===== src/rtl/jitter_clock_ctrl_if.sv =====
// Configuration handshake bundle for the jittered clock controller.
// The master offers short/long/threshold values; the slave accepts them
// with cfg_ready when it is idle.
interface jitter_clock_ctrl_if #(
   parameter int CNT_W = 8
);
   logic             cfg_valid;
   logic             cfg_ready;
   logic [CNT_W-1:0] cfg_short;
   logic [CNT_W-1:0] cfg_long;
   logic [3:0]       cfg_thresh;

   modport master (
      output cfg_valid,
      output cfg_short,
      output cfg_long,
      output cfg_thresh,
      input  cfg_ready
   );

   modport slave (
      input  cfg_valid,
      input  cfg_short,
      input  cfg_long,
      input  cfg_thresh,
      output cfg_ready
   );
endinterface


===== src/rtl/jitter_clock_ctrl.sv =====
// Jittered clock controller: divides CLK into gclk_out.
// Each half-period is either SHORT or LONG CLK cycles, picked at every
// reload from a free-running LFSR that steps once per gclk rising edge.
// Stopping always completes the high phase, so gclk_out never glitches.
module jitter_clock_ctrl #(
   parameter int                LFSR_W     = 32,
   parameter logic [LFSR_W-1:0] SEED       = 32'hACE12468,
   parameter int                CNT_W      = 8,
   parameter int                SHORT_DEF  = 1,
   parameter int                LONG_DEF   = 2,
   parameter int                THRESH_DEF = 8
) (
   input  logic               CLK,
   input  logic               RST,
   input  logic               ENABLE,
   jitter_clock_ctrl_if.slave cfg,
   output logic               gclk_out,
   output logic               rise,
   output logic               fall,
   output logic               busy,
   output logic [LFSR_W-1:0]  rand_val
);

   typedef enum logic [1:0] {
      IDLE = 2'b00,
      RUN  = 2'b01,
      STOP = 2'b10
   } state_t;

   localparam logic [CNT_W-1:0] CNT_ONE = {{(CNT_W-1){1'b0}}, 1'b1};

   // Left-shift LFSR step; the taps are fixed for a 32-bit register.
   function automatic logic [LFSR_W-1:0] lfsr_next(input logic [LFSR_W-1:0] v);
      return {v[LFSR_W-2:0], v[31] ^ v[21] ^ v[1] ^ v[0]};
   endfunction

   // A configured half-period of 0 behaves as 1 so the counter never wraps.
   function automatic logic [CNT_W-1:0] at_least_one(input logic [CNT_W-1:0] v);
      return (v == {CNT_W{1'b0}}) ? CNT_ONE : v;
   endfunction

   state_t             state_r;
   logic [CNT_W-1:0]   cnt_r;
   logic               gclk_r;
   logic               rise_r;
   logic               fall_r;
   logic               busy_r;
   logic               cfg_ready_r;
   logic [LFSR_W-1:0]  lfsr_r;
   logic [CNT_W-1:0]   short_r;
   logic [CNT_W-1:0]   long_r;
   logic [3:0]         thresh_r;

   logic [CNT_W-1:0]   half_s;
   logic [CNT_W-1:0]   reload_s;
   logic               toggle_s;
   logic               gclk_next_s;

   // Half-period chosen from the current (pre-step) LFSR value.
   assign half_s      = (lfsr_r[3:0] > thresh_r) ? at_least_one(short_r) : at_least_one(long_r);
   assign reload_s    = half_s - CNT_ONE;
   assign toggle_s    = (cnt_r == {CNT_W{1'b0}});
   assign gclk_next_s = gclk_r ^ toggle_s;

   // Sequencer, counter, LFSR and configuration registers.
   always_ff @(posedge CLK or posedge RST) begin
      if (RST) begin
         state_r     <= IDLE;
         cnt_r       <= {CNT_W{1'b0}};
         gclk_r      <= 1'b0;
         rise_r      <= 1'b0;
         fall_r      <= 1'b0;
         busy_r      <= 1'b0;
         cfg_ready_r <= 1'b1;
         lfsr_r      <= SEED;
         short_r     <= CNT_W'(SHORT_DEF);
         long_r      <= CNT_W'(LONG_DEF);
         thresh_r    <= 4'(THRESH_DEF);
      end else begin
         rise_r <= 1'b0;
         fall_r <= 1'b0;
         case (state_r)
            IDLE: begin
               gclk_r <= 1'b0;
               // Latch a new configuration; a start in the same cycle
               // still uses the old values because half_s reads the old registers.
               if (cfg.cfg_valid && cfg_ready_r) begin
                  short_r  <= cfg.cfg_short;
                  long_r   <= cfg.cfg_long;
                  thresh_r <= cfg.cfg_thresh;
               end else begin
                  short_r  <= short_r;
               end
               if (ENABLE) begin
                  state_r     <= RUN;
                  cnt_r       <= reload_s;
                  busy_r      <= 1'b1;
                  cfg_ready_r <= 1'b0;
               end else begin
                  cnt_r       <= {CNT_W{1'b0}};
                  busy_r      <= 1'b0;
                  cfg_ready_r <= 1'b1;
               end
            end
            RUN, STOP: begin
               if (toggle_s) begin
                  gclk_r <= ~gclk_r;
                  cnt_r  <= reload_s;
                  if (!gclk_r) begin
                     rise_r <= 1'b1;
                     lfsr_r <= lfsr_next(lfsr_r);
                  end else begin
                     fall_r <= 1'b1;
                  end
               end else begin
                  cnt_r <= cnt_r - CNT_ONE;
               end
               // STOP only leaves on its falling toggle; RUN leaves when
               // ENABLE drops, via STOP if the clock is (or is becoming) high.
               if (state_r == STOP) begin
                  if (toggle_s) begin
                     state_r     <= IDLE;
                     busy_r      <= 1'b0;
                     cfg_ready_r <= 1'b1;
                  end else begin
                     state_r <= STOP;
                  end
               end else if (!ENABLE) begin
                  if (gclk_next_s) begin
                     state_r <= STOP;
                  end else begin
                     state_r     <= IDLE;
                     busy_r      <= 1'b0;
                     cfg_ready_r <= 1'b1;
                  end
               end else begin
                  state_r <= RUN;
               end
            end
            default: begin
               state_r     <= IDLE;
               gclk_r      <= 1'b0;
               cnt_r       <= {CNT_W{1'b0}};
               busy_r      <= 1'b0;
               cfg_ready_r <= 1'b1;
            end
         endcase
      end
   end

   assign cfg.cfg_ready = cfg_ready_r;
   assign gclk_out      = gclk_r;
   assign rise          = rise_r;
   assign fall          = fall_r;
   assign busy          = busy_r;
   assign rand_val      = lfsr_r;

endmodule

===== src/flat_wrapper.sv =====
// flat-port wrapper written by rule: the top's interface ports become plain ports
module jitter_clock_ctrl_flat 
#(
   parameter int                LFSR_W     = 32,
   parameter logic [LFSR_W-1:0] SEED       = 32'hACE12468,
   parameter int                CNT_W      = 8,
   parameter int                SHORT_DEF  = 1,
   parameter int                LONG_DEF   = 2,
   parameter int                THRESH_DEF = 8
)
  (CLK, RST, ENABLE, gclk_out, rise, fall, busy, rand_val, cfg_cfg_valid, cfg_cfg_short, cfg_cfg_long, cfg_cfg_thresh, cfg_cfg_ready);
  jitter_clock_ctrl_if #(.CNT_W(CNT_W)) cfg_i ();
  input  logic CLK;
  input  logic RST;
  input  logic ENABLE;
  output logic gclk_out;
  output logic rise;
  output logic fall;
  output logic busy;
  output logic [LFSR_W-1:0] rand_val;
  input wire logic [$bits(cfg_i.cfg_valid)-1:0] cfg_cfg_valid;
  input wire logic [$bits(cfg_i.cfg_short)-1:0] cfg_cfg_short;
  input wire logic [$bits(cfg_i.cfg_long)-1:0] cfg_cfg_long;
  input wire logic [$bits(cfg_i.cfg_thresh)-1:0] cfg_cfg_thresh;
  output wire logic [$bits(cfg_i.cfg_ready)-1:0] cfg_cfg_ready;
  assign cfg_i.cfg_valid = cfg_cfg_valid;
  assign cfg_i.cfg_short = cfg_cfg_short;
  assign cfg_i.cfg_long = cfg_cfg_long;
  assign cfg_i.cfg_thresh = cfg_cfg_thresh;
  assign cfg_cfg_ready = cfg_i.cfg_ready;
  jitter_clock_ctrl #(.LFSR_W(LFSR_W), .SEED(SEED), .CNT_W(CNT_W), .SHORT_DEF(SHORT_DEF), .LONG_DEF(LONG_DEF), .THRESH_DEF(THRESH_DEF)) u_core (.CLK(CLK), .RST(RST), .ENABLE(ENABLE), .cfg(cfg_i), .gclk_out(gclk_out), .rise(rise), .fall(fall), .busy(busy), .rand_val(rand_val));
endmodule

===== config.mk =====
export PLATFORM = asap7
export DESIGN_NAME = jitter_clock_ctrl_flat
export DESIGN_NICKNAME = d
export VERILOG_FILES = /design/src/rtl/jitter_clock_ctrl_if.sv /design/src/rtl/jitter_clock_ctrl.sv /design/src/flat_wrapper.sv
export SDC_FILE = /design/constraint.sdc
export NUM_CORES = 1
export LEC_CHECK = 0
export ABC_AREA = 1
export BUFFER_PORTS_ARGS = -buffer_cell BUFx4_ASAP7_75t_R
export CAP_MARGIN = 25
export CORE_MARGIN = 1
export CORE_UTILIZATION = 36
export CORNER = TC
export CTS_CLUSTER_DIAMETER = 15
export DETAILED_ROUTE_END_ITERATION = 10
export GPL_TIMING_DRIVEN = 0
export HOLD_SLACK_MARGIN = 3.0
export SLEW_MARGIN = 20
export SYNTH_ARGS = -nofsm -noshare
export SYNTH_HDL_FRONTEND = slang
export SYNTH_SLANG_ARGS = --single-unit
export TNS_END_PERCENT = 10

===== constraint.sdc =====
# times in ps, capacitances in fF
create_clock -name CLK -period 461 [get_ports CLK]
set_clock_uncertainty 10 [all_clocks]
set_input_delay 69.15 -clock CLK [delete_from_list [all_inputs] [get_ports CLK]]
set_output_delay 69.15 -clock CLK [all_outputs]
set_load 10 [all_outputs]

==> results of run 1 <==
-- worst register-to-register path, stage by stage, from the launching register on --
cell,delay (ps)
DFFASRHQNx1,78
NAND2x2,29
NOR2x2,19
NAND2x2,19
NOR2x2,22
NAND3x2,24
INVx3,14
NAND2x2,26
NOR2x2,23
NAND2x2,36
BUFx6f,37
NOR2x1,15
AO21x2,27
-- logic make-up after synthesis --
group	count (synthesis)	share of synthesized area, %
AOI/OAI and AO/OA	94	18.6
other	1	0.0823
buffers and inverters	79	7.98
xor gates and xnor gates	7	2.11
and+or+nand+nor	133	23.5
DFF	67	47.8
-- registers in the layout, indices dropped and copies added (netlist names), 2 cells and up --
name	count
u_core.long_r	8
u_core.short_r	8
u_core.state_r	2
u_core.rand_val	32
u_core.cnt_r	8
u_core.thresh_r	4
-- power by group --
| part | internal, mW | switching [mW] | total, mW |
|---|---|---|---|
| sequential | 0.112 | 0 | 0.112 |
| combinational | 0.00605 | 0.00859 | 0.0147 |
| clock | 0.0433 | 0.0668 | 0.110 |
-- stage by stage --
step	cell area, sq um	TNS (ps)	utilization, %	hold WS, ps	power (mW)
floorplan	56.0	0	-	55.5	0.122
global placement	64.7	-84.5	45.0	56.0	0.129
detailed placement	65.4	0	45.5	55.6	0.130
CTS	66.9	0	46.5	9.41	0.240
global route	66.9	0	46.5	6.78	0.247
finish	66.9	0	46.5	11.1	0.237
-- area by class of cell --
cell class	count	area, sq um
Fill cell	771	76.8
Tap cell	88	2.57
Multi-Input combinational cell	234	23.5
Clock buffer	10	0.991
Tie cell	67	2.93
Buffer	13	1.30
Clock inverter	6	0.496
Inverter	66	2.97
Timing Repair Buffer	62	6.77
Sequential cell	67	25.4
-- worst max path at each step --
| stage | startpoint | to | depth (start not counted) |
|---|---|---|---|
| 2_1_floorplan | u_core.rand_val[2] | u_core.cnt_r[4] | 12 |
| 3_3_place_gp | RST | u_core.short_r[0] | 2 |
| 3_5_place_dp | u_core.cnt_r[0] | u_core.rand_val[22] | 12 |
| 4_1_cts | u_core.cnt_r[0] | u_core.rand_val[17] | 11 |
| 5_1_grt | u_core.cnt_r[0] | u_core.rand_val[17] | 11 |
| 6_report | u_core.cnt_r[0] | u_core.rand_val[22] | 12 |
-- cell usage in the layout, fill, tap and decap left out, drive strengths merged --
master,Yosys,layout
XOR2,7,7
AOI21,10,10
NAND3,4,4
AOI22,1,1
AND3,4,4
OR2,3,3
OAI21,17,17
DFFASRHQN,67,67
AO32,1,1
AO21,40,40
AND2,4,4
OR3,2,2
OA21,25,25
NOR2,54,54
BUF,13,85
NAND2,62,62
INV,66,72
TIEHI,1,67
-- metal layers --
metal	vias up	global-route usage, %	share of wire [%]
M7	-	0	0
M6	0	0	0
M5	0	2.52	4.5
M4	47	2.42	7.1
M3	144	11.6	47
M2	1910	13.6	42
M1	1383	-	-
==> results.tsv, run 1 <==
stage	metric	value	unit
detailed_routing	dr.pass1.iters	2	
detailed_routing	ant_nets	0	
global_route	grt_max_degree	30	
clock_tree	cts_htree_levels	3	
yosys	yosysTopAreaCellShare	47.8	%
worst_setup_path	endpoint_kind	register	
outcome	status	completed	
yosys	syn_area	53.1	sq um
worst_setup_path	path_cells	NAND2x2 -> NOR2x2 -> NAND2x2 -> NOR2x2 -> NAND3x2 -> INVx3 -> NAND2x2 -> NOR2x2 -> NAND2x2 -> BUFx6f -> NOR2x1 -> AO21x2	
worst_setup_path	start_kind	register	
worst_setup_path	path_max_fanout	10	
detailed_routing	routedWlPerCell	1.53	microns
place	dp_slack	84.4	ps
worst_setup_path	r2r_cells	12	
yosys	synth_most_common_cell	DFFASRHQNx1	
clock_tree	clk_pin_slew	22	ps
power_and_ir_drop	leakagePower	59.8	nW
yosys	syn_inst	381	
yosys	synth_commonest_cells	DFFASRHQNx1 (67), INVx1 (63), NAND2x1 (58)	
layout	drive_above_1_share	32.4	%
timing	finalHoldViolCount	0	
worst_setup_path	critPathMaxStageDelay	78	ps
layout	syn_to_final_growth	25.8	%
yosys	synth-seq-area-share	47.8	%
yosys	avgSynthCellArea	0.139	sq um
detailed_routing	routedLengthm2	389	microns
layout	diodes	0	
global_route	track_usage	6.12	%
layout	stdcell_count	613	
worst_setup_path	path_common_cell	NAND2x2	
timing	finalCriticalPeriod	381	ps
power_and_ir_drop	power_density	3540	nW/um^2
detailed_routing	drc	0	
worst_setup_path	r2r-start	u_core.cnt_r[0]	
clock_tree	cts_hold_buf	0	
layout	nets	544	
floorplanning	dieArea	200	sq um
timing	rsz0062_at_grt	no	
worst_setup_path	cpMaxStageDelayCell	DFFASRHQNx1	
clock_tree	cts_made_buffers	9	
worst_setup_path	required	511	ps
clock_tree	cts_buffer_depth	2	
yosys	async_flop_share	100	%
clock_tree	clkSinkCount	67	
detailed_routing	wl_m3	437	microns
worst_setup_path	crit_family	simple AND/OR/NAND/NOR gates	
worst_setup_path	path_class	register to register	
detailed_routing	wirelength	936	microns
global_route	grt_pass1_wl	1540	microns
floorplanning	io_pins	61	
detailed_routing	dr_wl_m4	66	microns
floorplanning	rows	44	
timing	max_freq	2620	MHz
yosys	synth_area_leaders	DFFASRHQNx1 (48%), NAND2x1 (9.5%), NOR2x1 (8.4%)	
yosys	yosysTopAreaCell	DFFASRHQNx1	
flow_run	drv_cap	0	
min_path	hold_path_class	primary input to asynchronous set/reset pin	
place	port_buffers	60	
place	gp_congestion	0.522	
floorplanning	initial_core_util	37.0	%
worst_setup_path	critPathBufInv	2	
yosys	synth_cell_types	26	
timing	slew_violations	0	
place	dp.final_hpwl	723	microns
worst_setup_path	rrSetupSlack	80	ps
timing	layout_setup_ws	79.5	ps
power_and_ir_drop	vdd_drop_max	0.00112	V
global_route	overflow	0	
floorplanning	dieWidth	14.2	microns
timing	setup_viol	0	
yosys	ys_ff_latch	67	
clock_tree	insertion_delay	64	ps
clock_tree	cts_tree	done	
detailed_routing	vias	3484	
timing	post-route-period-util	82.7	%
global_route	grt_pass1_vias	3351	
worst_setup_path	r2r-end	u_core.rand_val[22]	
place	dpl.cell_count	597	
timing	relSlewSlack	79.8	%
floorplanning	core	144	sq um
clock_tree	cts_setup_buffers	0	
clock_tree	cts_resized	0	
worst_setup_path	arrival	431	ps
detailed_routing	drt_iter0_markers	59	
detailed_routing	via_per_inst	5.68	
floorplanning	fp.dieH	14.2	microns
clock_tree	cts_root_buf	BUFx4	
yosys	synth-main-ff-cell	DFFASRHQNx1	
yosys	ys_warn_count	1	
timing	worst_slew_pin_slew	64.7	ps
(Power assumes the default switching activity.)
==> inputs of run 2 (changes only) <==
==> constraint.sdc (replaced) <==
# times in ps, capacitances in fF
create_clock -name CLK -period 375 [get_ports CLK]
set_clock_uncertainty 10 [all_clocks]
set_input_delay 56.25 -clock CLK [delete_from_list [all_inputs] [get_ports CLK]]
set_output_delay 56.25 -clock CLK [all_outputs]
set_load 10 [all_outputs]
==> run 2 against run 1 <==
  * Flip-flop and latch count is the same
  * Worst hold slack lost 0.78 ps
  * Largest cell class unchanged
  * Routed wire length grew 1.5%
  * Maximum frequency grew 6.0%
  * Clock-buffer cell count is the same
  * Combinational power grew 25%
  * Clock power grew 24%
  * Utilization grew 0.54 points
  * Non-clock buffer count grew 7
  * Sequential power grew 23%
  * Critical path depth is the same
  * Setup slack lost 65 ps
  * Highest routed layer unchanged
==> results.tsv, run 2 (synthesized netlist as in run 1, its figures left out) <==
stage	metric	value	unit	change
timing	slew_violations	0		unchanged
layout	layout_common_cells	BUFx4 (69), DFFASRHQNx1 (67), TIEHIx1 (67)		
clock_tree	cts_made_buffers	9		unchanged
timing	holdWs	10.3	ps	-0.783 ps
layout	fillers	778		+0.91%
detailed_routing	ant_nets	0		unchanged
worst_setup_path	r2r_cells	12		unchanged
worst_setup_path	required	423	ps	-87 ps
layout	fin_area	67.7	sq um	+1.2%
power_and_ir_drop	intPower	199	uW	+23%
place	gp_congestion	0.522		unchanged
timing	finalHoldViolCount	0		unchanged
flow_run	drv_cap	0		unchanged
worst_setup_path	rrSetupSlack	15	ps	-65 ps
detailed_routing	vias	3521		+1.1%
power_and_ir_drop	vdd_drop_max	0.00137	V	+22%
worst_setup_path	path_class	register to register		
min_path	holdCritStartpoint	cfg_cfg_long[6]		
clock_tree	clkSinkCount	67		unchanged
worst_setup_path	arrival	408	ps	-23 ps
min_path	hold_path_class	primary input to register		
layout	syn_to_final_growth	27.3	%	
worst_setup_path	start_kind	register		
global_route	track_usage	6.19	%	+0.075 points
layout	drive_above_1_share	33.6	%	+1.2 points
floorplanning	dieWidth	14.2	microns	unchanged
min_path	hold_end	u_core.long_r[6]		
layout	diodes	0		unchanged
detailed_routing	wl_m3	446	microns	+2.1%
worst_setup_path	r2r-start	u_core.cnt_r[0]		
timing	finalCriticalPeriod	360	ps	-21.5 ps
floorplanning	dieArea	200	sq um	unchanged
power_and_ir_drop	leakagePower	61.3	nW	+2.5%
detailed_routing	drt_iter0_markers	53		-10%
worst_setup_path	r2r-end	u_core.rand_val[17]		
clock_tree	cts_htree_levels	3		unchanged
place	dp.final_hpwl	723	microns	unchanged
timing	worst_slew_pin_slew	65.7	ps	+0.969 ps
min_path	hold_depth	2		
detailed_routing	wirelength	950	microns	+1.5%
layout	nets	552		+1.5%
detailed_routing	dr_wl_m4	73	microns	+11%
layout	final_common_cell	BUFx4		
power_and_ir_drop	p_comb_share	6.3	%	about the same
detailed_routing	dr.pass1.iters	3		+1
detailed_routing	drc	0		unchanged
power_and_ir_drop	power_frac_clock	46.5	%	about the same
place	port_buffers	60		unchanged
timing	max_freq	2780	MHz	+6.0%
timing	relSlewSlack	79.5	%	-0.30 points
timing	rsz0062_at_grt	no		
power_and_ir_drop	finalPower	292	uW	+23%
power_and_ir_drop	seqPwrFrac	47.2	%	about the same
detailed_routing	routedWlPerCell	1.53	microns	+0.19%
worst_setup_path	endpoint_kind	register		
clock_tree	clk_pin_slew	24	ps	+2 ps
power_and_ir_drop	power_density	4310	nW/um^2	+22%
power_and_ir_drop	p_sw_share	31.8	%	about the same
detailed_routing	via_per_inst	5.67		-0.24%
power_and_ir_drop	power.switching	92.8	uW	+23%
clock_tree	cts_root_buf	BUFx4		
global_route	overflow	0		unchanged
timing	setup_viol	0		unchanged
timing	setup-tns-final	0	ps	unchanged
clock_tree	cts_buffer_depth	2		unchanged
global_route	grt_pass1_vias	3367		+0.48%
global_route	grt_max_degree	30		unchanged
layout	largest_register_ff_count	32		unchanged
floorplanning	initial_core_util	37.0	%	unchanged
global_route	grt_pass1_wl	1550	microns	+1.1%
floorplanning	core	144	sq um	unchanged
floorplanning	fp.dieH	14.2	microns	unchanged
place	placed_area	65.4	sq um	unchanged
clock_tree	insertion_delay	64	ps	about the same
floorplanning	io_pins	61		unchanged
clock_tree	cts_tree	done		
floorplanning	rows	44		unchanged
outcome	status	completed		
timing	post-route-period-util	96.0	%	+13 points
layout	fin_util	47.1	%	+0.54 points
worst_setup_path	path_max_fanout	10		unchanged
detailed_routing	routedLengthm2	389	microns	unchanged
## run 2: final cells by class
type | count | area, sq um | share of cell area (%)
clock buffer | 10 | 0.991 | 1.47
multi-input combinational | 235 | 23.6 | 34.9
tie | 67 | 2.93 | 4.33
timing repair buffer | 69 | 7.35 | 10.9
clock inverter | 6 | 0.496 | 0.733
buffer | 13 | 1.33 | 1.96
inverter | 66 | 2.99 | 4.42
sequential | 67 | 25.4 | 37.5
tap | 88 | 2.57 | 3.79
## run 2: worst max-delay path by stage
stage	startpoint	endpoint	slack, ps
2_1_floorplan	u_core.rand_val[2]	u_core.cnt_r[4]	0.7
3_3_place_gp	RST	u_core.short_r[0]	-82
3_5_place_dp	u_core.cnt_r[0]	u_core.rand_val[22]	-2
4_1_cts	u_core.cnt_r[0]	u_core.rand_val[17]	-0.1
5_1_grt	u_core.thresh_r[3]	u_core.cnt_r[4]	0.2
6_report	u_core.cnt_r[0]	u_core.rand_val[17]	15
## run 2: critical path: stages, from the launching register on
cell and delay (ps):
DFFASRHQNx1 79, NAND2x2 24, NOR2x2 17, NAND2x2 18, NOR2x2 22, NAND3x2 24, INVx3 13, NAND2x2 19
NOR2x2 23, NAND2x2 28, BUFx6f 31, NOR2x1 13, AO21x2 27
## run 2: power by group through the flow
stage / logic [mW] / registers, mW / clock network [mW]
CTS: 0.0184 / 0.138 / 0.139
floorplan: 0.00803 / 0.143 / 0
detailed placement: 0.0181 / 0.142 / 0
global route: 0.0198 / 0.138 / 0.146
finish: 0.0184 / 0.138 / 0.136
global placement: 0.0157 / 0.143 / 0
## run 2: repair_timing
item,CTS,global route
pin swaps,1,3
setup endpoints to repair,30,33
gates resized for setup,1,2
setup buffers,1,4
hold endpoints to repair,14,0
cloned,1,0
hold buffers,2,0
## run 2: per-layer routing
layer / up-vias / global-route usage (%) / share of wire, %
M1: 1400 / - / -
M2: 1925 / 13.9 / 41
M3: 149 / 11.7 / 47
M4: 47 / 2.46 / 7.7
M5: 0 / 2.52 / 4.3
M6: 0 / 0 / 0
M7: - / 0 / 0
## run 2: through the flow
stage	worst slack (ps)	cells
2_1_floorplan	0.664	447
3_3_place_gp	-82.1	595
3_5_place_dp	-1.62	597
4_1_cts	-0.0961	617
5_1_grt	0.240	621
6_report	15.0	621
==> inputs of run 3 (changes only) <==
--- a/config.mk
+++ b/config.mk
@@ -15,6 +15,7 @@
 export DETAILED_ROUTE_END_ITERATION = 10
 export GPL_TIMING_DRIVEN = 0
 export HOLD_SLACK_MARGIN = 3.0
+export PLACE_DENSITY_LB_ADDON = 0.1
 export SLEW_MARGIN = 20
 export SYNTH_ARGS = -nofsm -noshare
 export SYNTH_HDL_FRONTEND = slang
==> run 3 against run 2 <==
  * Maximum frequency rose by 1.6%
  * Global-route usage rose by 0.27 points
  * Register-to-register slack improved by 6 ps
  * Worst hold slack improved by 0.23 ps
==> results.tsv, run 3 (synthesized netlist as in run 1, its figures left out) <==
stage	metric	value	unit	change
outcome	status	completed		
floorplanning	io_pins	61		unchanged
timing	rsz0062_at_grt	no		
power_and_ir_drop	power_density	4760	nW/um^2	+10%
detailed_routing	maxUsedRoutingLayer	M5		
global_route	grt_max_degree	32		+6.7%
layout	layout_common_cells	BUFx4 (69), DFFASRHQNx1 (67), TIEHIx1 (67)		
layout	drive_above_1_share	33.8	%	+0.25 points
clock_tree	insertion_delay	64	ps	about the same
flow_run	drv_cap	0		unchanged
power_and_ir_drop	p_comb_share	5.7	%	-0.6 points
timing	post-route-period-util	94.4	%	-1.6 points
floorplanning	dieWidth	14.2	microns	unchanged
detailed_routing	ant_nets	0		unchanged
detailed_routing	routedLengthm2	407	microns	+4.6%
clock_tree	clk_pin_slew	23	ps	about the same
place	dp.final_hpwl	723	microns	about the same
power_and_ir_drop	p_sw_share	28.0	%	-3.9 points
power_and_ir_drop	power_frac_clock	52.2	%	+5.7 points
clock_tree	cts_buffer_depth	2		unchanged
min_path	hold_depth	2		unchanged
worst_setup_path	setup.worst_path.start	u_core.thresh_r[3]		
layout	fin_area	68.6	sq um	+1.4%
floorplanning	rows	44		unchanged
detailed_routing	vias	3564		+1.2%
layout	fin_util	47.7	%	+0.66 points
min_path	holdCritStartpoint	cfg_cfg_short[0]		
place	gp_congestion	0.511		-2.2%
detailed_routing	drt_iter0_markers	56		+5.7%
timing	slew_violations	0		unchanged
place	port_buffers	60		unchanged
detailed_routing	dr.pass1.iters	3		unchanged
detailed_routing	dr_wl_m4	77	microns	+5.5%
layout	largest_register_ff_count	32		unchanged
layout	nets	554		+0.36%
floorplanning	core	144	sq um	unchanged
worst_setup_path	endpoint_kind	register		
floorplanning	fp.dieH	14.2	microns	unchanged
detailed_routing	wirelength	971	microns	+2.2%
power_and_ir_drop	intPower	235	uW	+18%
place	dpl.cell_count	597		unchanged
worst_setup_path	required	410	ps	-13 ps
clock_tree	cts_tree	done		
worst_setup_path	r2r_cells	13		+1
floorplanning	dieArea	200	sq um	unchanged
global_route	track_usage	6.47	%	+0.27 points
power_and_ir_drop	vdd_drop_max	0.00179	V	+30%
timing	finalHoldViolCount	0		unchanged
place	placed_area	65.4	sq um	unchanged
worst_setup_path	r2r-start	u_core.thresh_r[3]		
detailed_routing	routedWlPerCell	1.56	microns	+1.9%
timing	setup_viol	0		unchanged
power_and_ir_drop	seqPwrFrac	42.2	%	-5.0 points
power_and_ir_drop	power.switching	91.3	uW	-1.6%
clock_tree	clkSinkCount	67		unchanged
layout	final_common_cell	BUFx4		
worst_setup_path	rrSetupSlack	21	ps	+6 ps
detailed_routing	drc	0		unchanged
clock_tree	cts_made_buffers	9		unchanged
layout	diodes	0		unchanged
detailed_routing	via_per_inst	5.72		+0.90%
worst_setup_path	path_max_fanout	10		unchanged
power_and_ir_drop	leakagePower	62.7	nW	+2.3%
min_path	hold_path_class	primary input to register		
global_route	overflow	0		unchanged
timing	finalCriticalPeriod	354	ps	-5.83 ps
layout	syn_to_final_growth	29.1	%	
timing	worst_slew_pin_slew	62.4	ps	-3.25 ps
worst_setup_path	path_class	register to register		
worst_setup_path	start_kind	register		
min_path	hold_end	u_core.short_r[0]		
layout	fillers	803		+3.2%
detailed_routing	wl_m3	443	microns	-0.67%
clock_tree	cts_htree_levels	3		unchanged
worst_setup_path	r2r-end	u_core.cnt_r[4]		
timing	relSlewSlack	80.5	%	+1.0 points
worst_setup_path	arrival	389	ps	-19 ps
floorplanning	initial_core_util	37.0	%	unchanged
clock_tree	cts_root_buf	BUFx4		
global_route	grt_pass1_wl	1630	microns	+5.0%
timing	max_freq	2820	MHz	+1.6%
layout	stdcell_count	623		+0.32%
global_route	grt_pass1_vias	3443		+2.3%
[run 3: stage by stage]
stage	power, mW	worst slack, ps	hold WS (ps)	setup TNS [ps]
5_1_grt	0.339	1.19	4.91	0
3_3_place_gp	0.158	-83.3	55.8	-1367
4_1_cts	0.330	0.0767	8.03	0
6_report	0.326	20.8	10.5	0
2_1_floorplan	0.151	0.664	42.6	0
3_5_place_dp	0.160	-3.05	56.6	-41.8
[run 3: power groups by stage]
stage          clock network [mW]  logic (mW)  registers [mW]
3_3_place_gp                    0      0.0158           0.143
5_1_grt                     0.182      0.0198           0.138
4_1_cts                     0.174      0.0185           0.138
3_5_place_dp                    0      0.0181           0.142
6_report                    0.170      0.0185           0.138
2_1_floorplan                   0     0.00803           0.143
[run 3: worst max-delay path by stage]
stage | endpoint | slack, ps | depth (start not counted)
after global routing | u_core.cnt_r[4] | 1 | 12
after CTS | u_core.rand_val[19] | 0.08 | 12
after floorplan | u_core.cnt_r[4] | 0.7 | 12
after global placement | u_core.short_r[0] | -83 | 2
after detailed placement | u_core.rand_val[22] | -3 | 12
final | u_core.cnt_r[4] | 21 | 13
[run 3: cell type report]
class / instances / area [sq um] / area share [%]
Buffer: 13 / 1.36 / 1.98
Clock buffer: 13 / 1.71 / 2.49
Clock inverter: 3 / 0.496 / 0.723
Inverter: 66 / 2.99 / 4.36
Multi-Input combinational cell: 235 / 23.6 / 34.4
Sequential cell: 67 / 25.4 / 37.0
Tap cell: 88 / 2.57 / 3.74
Tie cell: 67 / 2.93 / 4.27
Timing Repair Buffer: 71 / 7.55 / 11.0
[run 3: what timing repair did]
action | in CTS | in global routing
gates cloned | 2 | 0
setup buffers | 2 | 4
endpoints found under the hold margin | 14 | 0
resized for setup | 4 | 2
pin swaps | 1 | 2
hold buffers | 2 | 0
setup endpoints to repair | 31 | 35
[run 3: per-layer routing]
layer | GRT usage (%) | up-vias
M5 | 2.73 | 0
M7 | 0 | -
M4 | 2.64 | 48
M1 | - | 1404
M6 | 0 | 0
M3 | 11.7 | 140
M2 | 14.9 | 1972
[run 3: critical path, cell delays in order (launching register included)]
cell and delay (ps):
DFFASRHQNx1 76, INVx2 20, NAND2x1 23, OAI21x1 16
OAI21x1 21, BUFx6f 27, NAND2x1 11, NAND2x1 25
NAND2x1 20, NOR2x1 28, NAND2x1 18, INVx1 13
OAI21x1 11, NAND2x1 13
